This design was run with a modified .lib file in place of the original IHP SG13G2 PDK's. Gate delays, capacitances and power were changed (see the excerpt below), so these are not the results of the original IHP SG13G2. The PDK's .lef, .gds and wire RC files are unchanged.

[src/rtl/behavioral_pkg.sv]
// rtl/behavioral_pkg.sv - shared constants and types for the sensor-vote blocks
//
// Purpose: single home for the sensor width, count width and the default
// THRESHOLD / REGISTERED settings, used by both behavioral and structural.
// Ports: none (package).
package behavioral_pkg;

    localparam int SENSOR_W           = 4;
    localparam int CNT_W              = 3;
    localparam int THRESHOLD_DEFAULT  = 3;
    localparam bit REGISTERED_DEFAULT = 1'b1;

    // One vote result: detection flag plus the population count behind it.
    typedef struct packed {
        logic             f;
        logic [CNT_W-1:0] cnt;
    } vote_t;

endpackage

[src/rtl/structural.sv]
// rtl/structural.sv - gate-level sibling of behavioral, same ports and timing
//
// Purpose: the same vote built from gate primitives: a two-level adder for
// the count and a sum-of-products for the threshold flag.
// Ports:
//   Xin       in  [3:0]  sensor vector
//   Fout      out        detection result
//   clk       in         system clock, rising edge
//   rst_n     in         asynchronous active-low reset
//   ones_cnt  out [2:0]  population count of Xin
module structural
    import behavioral_pkg::*;
#(
    parameter int THRESHOLD  = THRESHOLD_DEFAULT,
    parameter bit REGISTERED = REGISTERED_DEFAULT
) (
    input  logic [SENSOR_W-1:0] Xin,
    output logic                Fout,
    input  logic                clk,
    input  logic                rst_n,
    output logic [CNT_W-1:0]    ones_cnt
);

    wire s01, c01, s23, c23, c_low;
    wire cnt0, cnt1, cnt2;
    wire f_c;

    // Pair sums, then combine. c_low can only be set when each pair holds
    // exactly one bit, so c01/c23 are then 0 and bit 2 reduces to c01&c23.
    xor g_s01 (s01, Xin[0], Xin[1]);
    and g_c01 (c01, Xin[0], Xin[1]);
    xor g_s23 (s23, Xin[2], Xin[3]);
    and g_c23 (c23, Xin[2], Xin[3]);
    xor g_b0  (cnt0, s01, s23);
    and g_cl  (c_low, s01, s23);
    xor g_b1  (cnt1, c01, c23, c_low);
    and g_b2  (cnt2, c01, c23);

    generate
        if (THRESHOLD <= 0) begin : g_t0
            assign f_c = 1'b1;
        end else if (THRESHOLD == 1) begin : g_t1
            or g_f (f_c, Xin[0], Xin[1], Xin[2], Xin[3]);
        end else if (THRESHOLD == 2) begin : g_t2
            wire p01, p02, p03, p12, p13, p23;
            and g_p01 (p01, Xin[0], Xin[1]);
            and g_p02 (p02, Xin[0], Xin[2]);
            and g_p03 (p03, Xin[0], Xin[3]);
            and g_p12 (p12, Xin[1], Xin[2]);
            and g_p13 (p13, Xin[1], Xin[3]);
            and g_p23 (p23, Xin[2], Xin[3]);
            or  g_f   (f_c, p01, p02, p03, p12, p13, p23);
        end else if (THRESHOLD == 3) begin : g_t3
            wire t012, t013, t023, t123;
            and g_t012 (t012, Xin[0], Xin[1], Xin[2]);
            and g_t013 (t013, Xin[0], Xin[1], Xin[3]);
            and g_t023 (t023, Xin[0], Xin[2], Xin[3]);
            and g_t123 (t123, Xin[1], Xin[2], Xin[3]);
            or  g_f    (f_c, t012, t013, t023, t123);
        end else begin : g_t4
            and g_f (f_c, Xin[0], Xin[1], Xin[2], Xin[3]);
        end
    endgenerate

    generate
        if (REGISTERED) begin : g_reg
            always_ff @(posedge clk or negedge rst_n) begin
                if (!rst_n) begin
                    Fout     <= 1'b0;
                    ones_cnt <= '0;
                end else begin
                    Fout     <= f_c;
                    ones_cnt <= {cnt2, cnt1, cnt0};
                end
            end
        end else begin : g_comb
            logic unused_clk_rst;
            assign unused_clk_rst = clk ^ rst_n;
            assign Fout     = f_c;
            assign ones_cnt = {cnt2, cnt1, cnt0};
        end
    endgenerate

endmodule

[config.mk]
export PLATFORM = ihp-sg13g2
export DESIGN_NAME = structural
export DESIGN_NICKNAME = d
export VERILOG_FILES = /design/src/rtl/behavioral_pkg.sv /design/src/rtl/structural.sv
export SDC_FILE = /design/constraint.sdc
export NUM_CORES = 1
export LEC_CHECK = 0
export ABC_CLOCK_PERIOD_IN_PS = 800
export BUFFER_PORTS_ARGS = -buffer_cell sg13g2_buf_2
export CORE_AREA = 25 25 88 91
export DETAILED_ROUTE_END_ITERATION = 10
export DIE_AREA = 0 0 113 116
export LIB_FILES = /design/modified/sg13g2_stdcell_typ_1p20V_25C.lib
export PLACE_DENSITY = 0.3
export SKIP_CTS_REPAIR_TIMING = 1
export SLEW_MARGIN = 20
export SYNTH_ARGS = -nofsm -noshare
export SYNTH_HDL_FRONTEND = slang
export SYNTH_SLANG_ARGS = --single-unit
[constraint.sdc]
create_clock -name clk -period 0.8 [get_ports clk]
set_input_delay 0.08 -clock clk [delete_from_list [all_inputs] [get_ports clk]]
set_output_delay 0.08 -clock clk [all_outputs]
set_load 0.01 [all_outputs]
[ihp-sg13g2_excerpts/config.mk]
# From ihp-sg13g2/config.mk (excerpt)
# The design's config.mk overrides what is set with ?=.
export DONT_USE_CELLS += \
sg13g2_lgcp_1 \
sg13g2_sighold \
sg13g2_slgcp_1 \
sg13g2_dfrbp_2
export IO_PLACER_V ?= Metal2
export IO_PLACER_H ?= Metal3
export CORE_MARGIN ?= 17.5
export PLACE_DENSITY ?= 0.65
export MIN_ROUTING_LAYER    ?= Metal2
export MAX_ROUTING_LAYER    ?= Metal5
[ihp-sg13g2_excerpts/tech.lef]
# From ihp-sg13g2/lef/sg13g2_tech.lef (excerpt)
LAYER Metal1
  TYPE ROUTING ;
  DIRECTION HORIZONTAL ;
  PITCH 0.42 ;
  WIDTH 0.16 ;
END Metal1
LAYER Metal2
  TYPE ROUTING ;
  DIRECTION VERTICAL ;
  PITCH 0.48 ;
  WIDTH 0.20 ;
END Metal2
LAYER Metal3
  TYPE ROUTING ;
  DIRECTION HORIZONTAL ;
  PITCH 0.42 ;
  WIDTH 0.20 ;
END Metal3
LAYER Metal4
  TYPE ROUTING ;
  DIRECTION VERTICAL ;
  PITCH 0.48 ;
  WIDTH 0.20 ;
END Metal4
LAYER Metal5
  TYPE ROUTING ;
  DIRECTION HORIZONTAL ;
  PITCH 0.42 ;
  WIDTH 0.20 ;
END Metal5
# From ihp-sg13g2/lef/sg13g2_stdcell.lef (excerpt)
SITE CoreSite
  CLASS CORE ;
  SIZE 0.48 BY 3.78 ;
END CoreSite
[ihp-sg13g2_excerpts/setRC.tcl]
# From ihp-sg13g2/setRC.tcl (excerpt)
# Resistance in kohm and capacitance in pF, per um of wire. Final timing uses extracted values instead.
set_layer_rc -layer Metal2 -resistance 2.53519E-03 -capacitance 1.69121E-04
set_layer_rc -layer Metal3 -resistance 1.54329E-03 -capacitance 1.82832E-04
set_layer_rc -layer Metal4 -resistance 6.31424E-04 -capacitance 1.66454E-04
set_layer_rc -layer Metal5 -resistance 6.84051E-04 -capacitance 8.57431E-05
set_wire_rc -signal -resistance 2.07259E-03 -capacitance 1.73072E-04
set_wire_rc -clock -resistance 2.48603E-03 -capacitance 1.44812E-04
[ihp-sg13g2_excerpts/modified/cells.lib]
/* Modified .lib (not the original IHP SG13G2 values) */
/* Excerpt of the modified library that the flow read. Cells: for some kinds of gate, the type with
   the most instances after synthesis. Some cells of the worst setup path after layout are included.
   Some of that path's arcs have their delay table, with only the index points near the path's slews
   and loads. The other tables are samples, cut to their first index points. Everything else is left
   out. */
/* /design/modified/sg13g2_stdcell_typ_1p20V_25C.lib (modified) */
library (sg13g2_stdcell_typ_1p20V_25C) {
  delay_model : table_lookup;
  capacitive_load_unit (1,pf);
  leakage_power_unit : "1pW";
  time_unit : "1ns";
  voltage_unit : "1V";
  input_threshold_pct_fall : 50;
  input_threshold_pct_rise : 50;
  nom_voltage : 1.2;
  output_threshold_pct_fall : 50;
  output_threshold_pct_rise : 50;
  slew_lower_threshold_pct_fall : 20;
  slew_lower_threshold_pct_rise : 20;
  slew_upper_threshold_pct_fall : 80;
  slew_upper_threshold_pct_rise : 80;
  power_lut_template (POWER_7x7ds1) {
    variable_1 : input_transition_time;
    variable_2 : total_output_net_capacitance;
  }
  lu_table_template (TIMING_DELAY_7x7ds1) {
    variable_1 : input_net_transition;
    variable_2 : total_output_net_capacitance;
  }
  power_lut_template (passive_POWER_7x1ds1) {
    variable_1 : input_transition_time;
  }
  cell (sg13g2_a21o_1) {
    area : 12.7008;
    cell_leakage_power : 226.363;
    pin (X) {
      direction : "output";
      function : "((A1*A2)+B1)";
      timing () {
        related_pin : "A1";
        timing_sense : positive_unate;
        timing_type : combinational;
        cell_rise (TIMING_DELAY_7x7ds1) {
          index_1 ("0.0186, 0.0966, 0.174");
          index_2 ("0.001, 0.0234");
          values ( \
            "0.100961, 0.189325", \
            "0.145804, 0.234324", \
            "0.177584, 0.267508" \
          );
        }
      }
      internal_power () {
        related_pin : "B1";
        rise_power (POWER_7x7ds1) {
          index_1 ("0.0186, 0.0966, 0.174");
          index_2 ("0.001, 0.0234");
          values ( \
            "0.0092118, 0.00982515", \
            "0.00868704, 0.00920758", \
            "0.00869748, 0.00904414" \
          );
        }
      }
    }
    pin (A1) {
      direction : "input";
      capacitance : 0.00396767;
    }
    pin (A2) {
      direction : "input";
      capacitance : 0.00409872;
    }
    pin (B1) {
      direction : "input";
      capacitance : 0.00384218;
    }
  }
  cell (sg13g2_and2_2) {
    area : 10.8864;
    pin (X) {
      direction : "output";
      function : "(A*B)";
      timing () {
        related_pin : "B";
        timing_sense : positive_unate;
        timing_type : combinational;
        cell_rise (TIMING_DELAY_7x7ds1) {
          index_1 ("0.0186, 0.0966, 0.174");
          index_2 ("0.001, 0.0468");
          values ( \
            "0.136483, 0.259464", \
            "0.189578, 0.313674", \
            "0.228481, 0.35535" \
          );
        }
      }
    }
    pin (A) {
      direction : "input";
      capacitance : 0.00350332;
    }
    pin (B) {
      direction : "input";
      capacitance : 0.00352344;
    }
  }
  cell (sg13g2_and3_1) {
    area : 12.7008;
    cell_leakage_power : 296.257;
    pin (X) {
      direction : "output";
      function : "(A*B*C)";
      timing () {
        related_pin : "C";
        timing_sense : positive_unate;
        timing_type : combinational;
        cell_rise (TIMING_DELAY_7x7ds1) {
          index_1 ("0.0186, 0.0966");
          index_2 ("0.001, 0.0234, 0.039");
          values ( \
            "0.162686, 0.281752, 0.351439", \
            "0.20856, 0.328657, 0.39819" \
          );
        }
      }
    }
    pin (A) {
      direction : "input";
      capacitance : 0.00349929;
    }
    pin (B) {
      direction : "input";
      capacitance : 0.00346989;
    }
    pin (C) {
      direction : "input";
      capacitance : 0.00348102;
    }
  }
  cell (sg13g2_buf_2) {
    area : 9.072;
    pin (X) {
      direction : "output";
      function : "A";
      timing () {
        related_pin : "A";
        timing_sense : positive_unate;
        timing_type : combinational;
        cell_rise (TIMING_DELAY_7x7ds1) {
          index_1 ("0.0186, 0.0966");
          index_2 ("0.001, 0.0468, 0.078");
          values ( \
            "0.0515828, 0.116106, 0.15637", \
            "0.0860277, 0.151545, 0.191765" \
          );
        }
      }
    }
    pin (A) {
      direction : "input";
      capacitance : 0.00371935;
    }
  }
  cell (sg13g2_dfrbpq_1) {
    area : 48.9888;
    cell_leakage_power : 964.875;
    pin (Q) {
      direction : "output";
      function : "IQ";
      timing () {
        related_pin : "CLK";
        timing_sense : non_unate;
        timing_type : rising_edge;
        cell_rise (TIMING_DELAY_7x7ds1) {
          index_1 ("0.0186, 0.0966, 0.174");
          index_2 ("0.001, 0.0234, 0.039");
          values ( \
            "0.17038, 0.241496, 0.28871", \
            "0.211332, 0.283075, 0.330416", \
            "0.239312, 0.310923, 0.358251" \
          );
        }
      }
    }
    pin (CLK) {
      direction : "input";
      capacitance : 0.00310204;
      internal_power () {
        rise_power (passive_POWER_7x1ds1) {
          index_1 ("0.0186, 0.0966");
          values ( \
            "0.00872697, 0.0084218" \
          );
        }
      }
    }
    pin (D) {
      direction : "input";
      capacitance : 0.00158997;
    }
    pin (RESET_B) {
      direction : "input";
      capacitance : 0.00569706;
    }
    ff (IQ,IQN) {
      clear : "RESET_B'";
      clocked_on : "CLK";
      next_state : "D";
    }
  }
  cell (sg13g2_nand2b_1) {
    area : 9.072;
    cell_leakage_power : 254.664;
    pin (Y) {
      direction : "output";
      function : "!(!A_N*B)";
      timing () {
        related_pin : "A_N";
        timing_sense : positive_unate;
        timing_type : combinational;
        cell_rise (TIMING_DELAY_7x7ds1) {
          index_1 ("0.0186, 0.0966");
          index_2 ("0.001, 0.0234, 0.039");
          values ( \
            "0.0692796, 0.156359, 0.214242", \
            "0.113637, 0.201475, 0.259607" \
          );
        }
      }
    }
    pin (A_N) {
      direction : "input";
      capacitance : 0.00260093;
    }
    pin (B) {
      direction : "input";
      capacitance : 0.00350943;
    }
  }
  cell (sg13g2_nor3_1) {
    area : 9.072;
    cell_leakage_power : 235.809;
    pin (Y) {
      direction : "output";
      function : "!(A+B+C)";
      timing () {
        related_pin : "A";
        timing_sense : negative_unate;
        timing_type : combinational;
        cell_fall (TIMING_DELAY_7x7ds1) {
          index_1 ("0.0186, 0.0966");
          index_2 ("0.001, 0.0234, 0.039");
          values ( \
            "0.0272468, 0.0771257, 0.110023", \
            "0.0578256, 0.12316, 0.158251" \
          );
        }
      }
    }
    pin (A) {
      direction : "input";
      capacitance : 0.00403471;
    }
    pin (B) {
      direction : "input";
      capacitance : 0.00404983;
    }
    pin (C) {
      direction : "input";
      capacitance : 0.00388434;
    }
  }
  cell (sg13g2_or2_2) {
    area : 10.8864;
    cell_leakage_power : 235.367;
    pin (X) {
      direction : "output";
      function : "(A+B)";
      timing () {
        related_pin : "A";
        timing_sense : positive_unate;
        timing_type : combinational;
        cell_rise (TIMING_DELAY_7x7ds1) {
          index_1 ("0.0186, 0.0966, 0.174");
          index_2 ("0.001, 0.0468, 0.078");
          values ( \
            "0.0838875, 0.174116, 0.22912", \
            "0.136234, 0.22743, 0.282413", \
            "0.171993, 0.265889, 0.320781" \
          );
        }
      }
    }
    pin (A) {
      direction : "input";
      capacitance : 0.00267714;
    }
    pin (B) {
      direction : "input";
      capacitance : 0.00248916;
    }
  }
  cell (sg13g2_xnor2_1) {
    area : 14.5152;
    cell_leakage_power : 370.057;
    pin (Y) {
      direction : "output";
      function : "!(A^B)";
      timing () {
        related_pin : "A";
        timing_sense : non_unate;
        timing_type : combinational;
        cell_rise (TIMING_DELAY_7x7ds1) {
          index_1 ("0.0186, 0.0966");
          index_2 ("0.001, 0.0234, 0.039");
          values ( \
            "0.0826821, 0.283351, 0.420047", \
            "0.124545, 0.332246, 0.469496" \
          );
        }
      }
      internal_power () {
        related_pin : "B";
        rise_power (POWER_7x7ds1) {
          index_1 ("0.0186, 0.0966, 0.174");
          index_2 ("0.001, 0.0234, 0.039");
          values ( \
            "0.00875013, 0.00871376, 0.00851524", \
            "0.00837922, 0.00855263, 0.00851049", \
            "0.00838536, 0.00856797, 0.00850748" \
          );
        }
      }
    }
    pin (A) {
      direction : "input";
      capacitance : 0.00747698;
    }
    pin (B) {
      direction : "input";
      capacitance : 0.00676745;
    }
  }
}
Results with the modified .lib:
Yosys cells after proc, flatten, opt, wreduce, memory -nomap -nowiden
Cells that the tools add are included.
{"block": "op_classes", "bitwise": 7, "muxes": 0, "n_reduce_logical": 6, "n_lt_le_gt_ge": 0, "mul": 0, "n_addsub": 0, "div": 0, "n_eq_ne": 0, "shift": 0}
{"operator": "$reduce_and A3 Y1", "n": 4}
{"operator": "$and A1 B1 Y1", "n": 4}
{"operator": "$reduce_or A4 Y1", "n": 1}
{"operator": "$reduce_xor A3 Y1", "n": 1}
{"operator": "$xor A1 B1 Y1", "n": 3}
{"block": "word_totals", "latchBits": 0, "mem_bits_ro": 0, "n_memories": 0, "ram_bits": 0, "ff_bits": 4, "elab_cells": 15, "in_bits": 6}

Depth between registers and ports, before layout
{"block": "depth", "ltp_word": 3, "ltp_mapped": 3, "ltp_nobuf": 3}

Worst setup path after synthesis
OpenSTA, ideal clock, no wires.
{"block": "synth_timing", "path_type": "in2reg", "from": "input port Xin[3]", "to": "register ones_cnt[1]", "required_time_ns": 0.669, "t_arrival_ns": 0.484, "setup_time_ns": 0.131, "path_stages": 3, "slack_ns": 0.185, "path_buffers": 0, "path_cell_list": "and3_1 -> and2_2 -> nor3_1"}
{"block": "synth_via", "elab_chain_len": 3, "elab_cells_between_ends": 4}
{"item": "from (decl)", "line": "structural.sv:17", "text": "input logic [SENSOR_W-1:0] Xin,"}
{"item": "$xor A1 B1 Y1", "line": "structural.sv:32", "text": "xor g_s23 (s23, Xin[2], Xin[3]);"}
{"item": "$and A1 B1 Y1", "line": "structural.sv:35", "text": "and g_cl (c_low, s01, s23);"}
{"item": "$reduce_xor A3 Y1 (*)", "line": "structural.sv:36", "text": "xor g_b1 (cnt1, c01, c23, c_low);"}
{"item": "net cnt1", "line": "structural.sv:25", "text": "wire cnt0, cnt1, cnt2;"}
{"item": "to (signal assigned)", "line": "structural.sv:73", "text": "ones_cnt <= {cnt2, cnt1, cnt0};"}
{"item": "to (decl)", "line": "structural.sv:21", "text": "output logic [CNT_W-1:0] ones_cnt"}
The timed path passes the listed nets; every way through them passes the cells marked *.

Worst setup path in the final report
Same ends and word-level chain as after synthesis.

Use of the excerpt's cells after synthesis
{"lib_cell": "dfrbpq_1", "n": 4, "total_area_um2": 196.0}
{"lib_cell": "xnor2_1", "n": 2, "total_area_um2": 29.0}
{"lib_cell": "a21o_1", "n": 1, "total_area_um2": 12.7}
{"lib_cell": "and3_1", "n": 1, "total_area_um2": 12.7}
{"lib_cell": "and2_2", "n": 1, "total_area_um2": 10.9}
{"lib_cell": "or2_2", "n": 1, "total_area_um2": 10.9}
{"lib_cell": "nand2b_1", "n": 1, "total_area_um2": 9.1}
{"lib_cell": "nor3_1", "n": 1, "total_area_um2": 9.1}
{"lib_cell": "types not in the excerpt (4)", "n": 4, "total_area_um2": 39.9}
{"lib_cell": "total", "n": 16, "total_area_um2": 330.2}

Slew, load and delay along the final worst setup path
With extracted wires. A load is pins plus wire; the timer also models wire resistance, so a delay can differ from the table's value at that load.
{"block": "layout_launch", "path_type": "in2reg", "port_arrival_ns": 0.0800}
{"lib_cell": "buf_2", "pins": "A to X", "edge_in_out": "rise to rise", "input_wire_delay_ns": 0.0001, "input_slew_ns": 0.0002, "fanout": 4, "output_load_pF": 0.0200, "cell_delay_ns": 0.0700}
{"lib_cell": "and3_1", "pins": "C to X", "edge_in_out": "rise to rise", "input_wire_delay_ns": 0.0002, "input_slew_ns": 0.0460, "fanout": 2, "output_load_pF": 0.0086, "cell_delay_ns": 0.2192}
{"lib_cell": "and2_2", "pins": "B to X", "edge_in_out": "rise to rise", "input_wire_delay_ns": 0.0001, "input_slew_ns": 0.0820, "fanout": 2, "output_load_pF": 0.0077, "cell_delay_ns": 0.1977}
{"lib_cell": "nor3_1", "pins": "A to Y", "edge_in_out": "rise to fall", "input_wire_delay_ns": 0.0001, "input_slew_ns": 0.0554, "fanout": 1, "output_load_pF": 0.0027, "cell_delay_ns": 0.0459}
{"block": "layout_path_end", "t_arrival_ns": 0.6132, "required_time_ns": 0.8047, "slack_ns": 0.1915}

Results with the modified .lib:
==> results <==
- Input and output buffers added on the ports amount to 9.
- For this run, the total global-route usage over all layers was measured as 0.009159.
- The clock transition at the registers of the reported paths is around 0.03 ns.
- The total overflow left after global routing is 0.
- Setup repair after global routing left no endpoint under its margin.
- The most common cell after layout, fill and taps aside is sg13g2_buf_2.
- In the layout the commonest cells are sg13g2_buf_2, sg13g2_dfrbpq_1, sg13g2_xnor2_1.
- The number of clock sinks is 4.
- The routed design could run at a clock period as short as 0.6085 ns.
- The class of the tightest hold or removal check is input port to asynchronous set/reset pin.
- The critical path depth in cells is 4.
- The top fanout value on the critical path is 4.
- The worst setup timing slack at the placement stage is about 0.046 ns.
- The count of pins over their slew limit is 0.
- Of the post-synthesis cell area, the part taken by muxes is 0.
- The data arrival time of the critical path is a little over 0.6 ns.
- Of the total synthesized cell area, the portion taken by AND, OR, NAND and NOR gates is 0.2088.
- The run finished with clean final reports.
- After detailed routing, the number of remaining DRC violations is 0.
- The floorplan step set the die height to approximately 120 um.
- The filler cells instantiated in the layout total slightly above 300.
- The post-synthesis net count is 22.
- The main combinational cell family by area after synthesis is simple AND/OR/NAND/NOR gates.
- The H-tree depth reported by CTS is 1.
- The pin count of the biggest net entering global routing is 5.
- At the end of routability-driven placement, the weighted congestion stood at about 0.5.
- For this run, the number of Yosys warnings is 1.
- The source of the critical timing path is Xin[3].
- The worst setup path is launched from an input port.
- The effective utilization at floorplan is 0.08235.
- The classification of the worst setup path is input port to flop.
- The max-fanout violation count is 0.
- For this block, the routed nets add up to around 730 um of wire.
- The area of the core region is about 4000 um^2.
- The area fraction in compound gates after synthesis is 0.06593.
- The tap cell instance count is 0.
- The fraction of synthesized cell area in xor and xnor cells is 0.1319.
- The horizontal die dimension is ~110 um.
- In the synthesized netlist, the number of instances is 16.
- The areal power density over the cells is approximately 980 nW/um^2.
- For the pin with the worst max-slew slack, the measured transition is between 0.15 and 0.2 ns.
- The wire length per cell after detailed routing is 26.04 um.
- The worst slew margin relative to its limit is 0.9399.
- From synthesis to final layout, the design area changed by 32.97%.
- The final-stage net count is 36.
- The critical path's top delay family is simple AND/OR/NAND/NOR gates.
- The largest vdd supply drop is 0.7403 mV.
- Setup violations remaining at the end of the flow were counted as 0.
- The number of hold violations in the final report is 0.
- The reported leakage power is roughly 340 nW.
- The via count of the routed design is 163.
- The worst setup path is captured at a flop.
- The last element of the critical path is ones_cnt[1].
- The clock tree from TritonCTS is built.
- The delay of the slowest cell on the worst path is between 0.2 and 0.25 ns.
- After synthesis, the cell types taking the most area are sg13g2_dfrbpq_1, sg13g2_xnor2_1, sg13g2_xor2_1, sg13g2_a21o_1, sg13g2_and3_1.
- In the routed layout, each cell is associated on average with a via count of slightly below 6.
- The synthesized flop and latch total is 4.
- The total power is around 0.43 mW.
- The data required time at the worst endpoint is about 0.8 ns.
- The biggest area contributor in the post-synthesis netlist is sg13g2_dfrbpq_1.
- The critical path goes through buf_2, and3_1, and2_2, nor3_1.
- The standard cell with the maximum stage delay on the critical path is sg13g2_and3_1.
- The die covers between 10000 and 15000 um^2.
- Row generation in the floorplan step produced 17 rows.
- The via count of the first global-routing pass is between 150 and 200.
- The peak clock frequency supported by timing is around 1.6 GHz.
- For this run, the register share of the synthesized area comes to 0.5934.
- The fraction of the cycle the final worst path needs is 0.7607.
- The clock tree buffer depth is 2.
- In the final layout, the share of cells above drive strength 1 is 0.5000.
- The number of optimization iterations in the first detailed-route pass is 2.
- The share of synthesized area in the top cell type comes to 0.5934.
- The number of library cell types mapped by synthesis is 12.
- The starting DRC count in detailed routing is 1.
- The netlist area before placement is 330.2 um^2.
- The setup TNS after final layout is 0 ns.
- The number of clock buffers added by TritonCTS is 3.
- The total buffers and inverters traversed by the critical path is 1.
- The number of max-cap violations is 0.
- The number of antenna violations at the first check in global routing is 0.
- Across all setup checks in the final design, the least slack found is around 0.19 ns.
- The I/O pin count is 10.
- The mean cell area of the mapped netlist is between 20 and 25 um^2.
- Hold timing on the final database bottoms out at a slack of ~0.15 ns.
- In this run the clock root is driven by a sg13g2_buf_2.
- The first global-routing pass estimated around 1.1 mm of wire.
- The count of antenna diodes in the layout is 0.
- The count of nets left with antenna violations after detail routing is 0.
[area by class of cell]
class	count	area, um^2	share of cell area
clock buffer	3	27.22	0.06198
sequential	4	196.0	0.4463
timing repair buffer	9	81.65	0.1860
multi-input combinational	12	134.3	0.3058
[where the power goes]
part / internal (mW) / total, mW / switching, mW
combinational: 0.0319 / 0.0627 / 0.0307
sequential: 0.230 / 0.234 / 0.00321
clock: 0.0776 / 0.133 / 0.0550
[through the flow]
step	area, um^2	std cells	utilization
5_1_grt	439.1	28	0.1095
6_report	439.1	28	0.1095
2_1_floorplan	330.2	16	-
3_3_place_gp	411.9	25	0.1027
4_1_cts	439.1	28	0.1095
3_5_place_dp	411.9	25	0.1027
[worst min-delay path by stage]
stage                  endpoint  cells past startpoint
floorplan                  Fout                      0
detailed placement  ones_cnt[0]                      1
CTS                 ones_cnt[1]                      1
global route               Fout                      1
finish              ones_cnt[1]                      1
global placement    ones_cnt[1]                      1
[logic make-up (layout without fill, tap and decap cells)]
| group | after synthesis | count (layout) |
|---|---|---|
| compound gates | 2 | 2 |
| flops | 4 | 4 |
| buf+inv | 0 | 12 |
| simple gates | 7 | 7 |
| xor+xnor | 3 | 3 |
[routing by layer]
layer	routed length [um]	GRT usage	up-vias
Metal5	0	0	-
Metal4	0	0	0
Metal3	536	0.02184	0
Metal2	192	0.01371	82
Metal1	-	-	81
[state kept, by name (all words and copies together) (netlist names)]
| name | cells |
|---|---|
| Fout | 1 |
| ones_cnt | 3 |
[synth_stat cells]
cell,count
sg13g2_a21oi_1,1
sg13g2_xor2_1,1
sg13g2_nand3_1,1
sg13g2_dfrbpq_1,4
sg13g2_and2_2,1
sg13g2_nand2b_1,1
sg13g2_a21o_1,1
sg13g2_and3_1,1
sg13g2_nor2_1,1
sg13g2_nor3_1,1
sg13g2_or2_2,1
sg13g2_xnor2_1,2
Power figures use the tool's default switching activity.
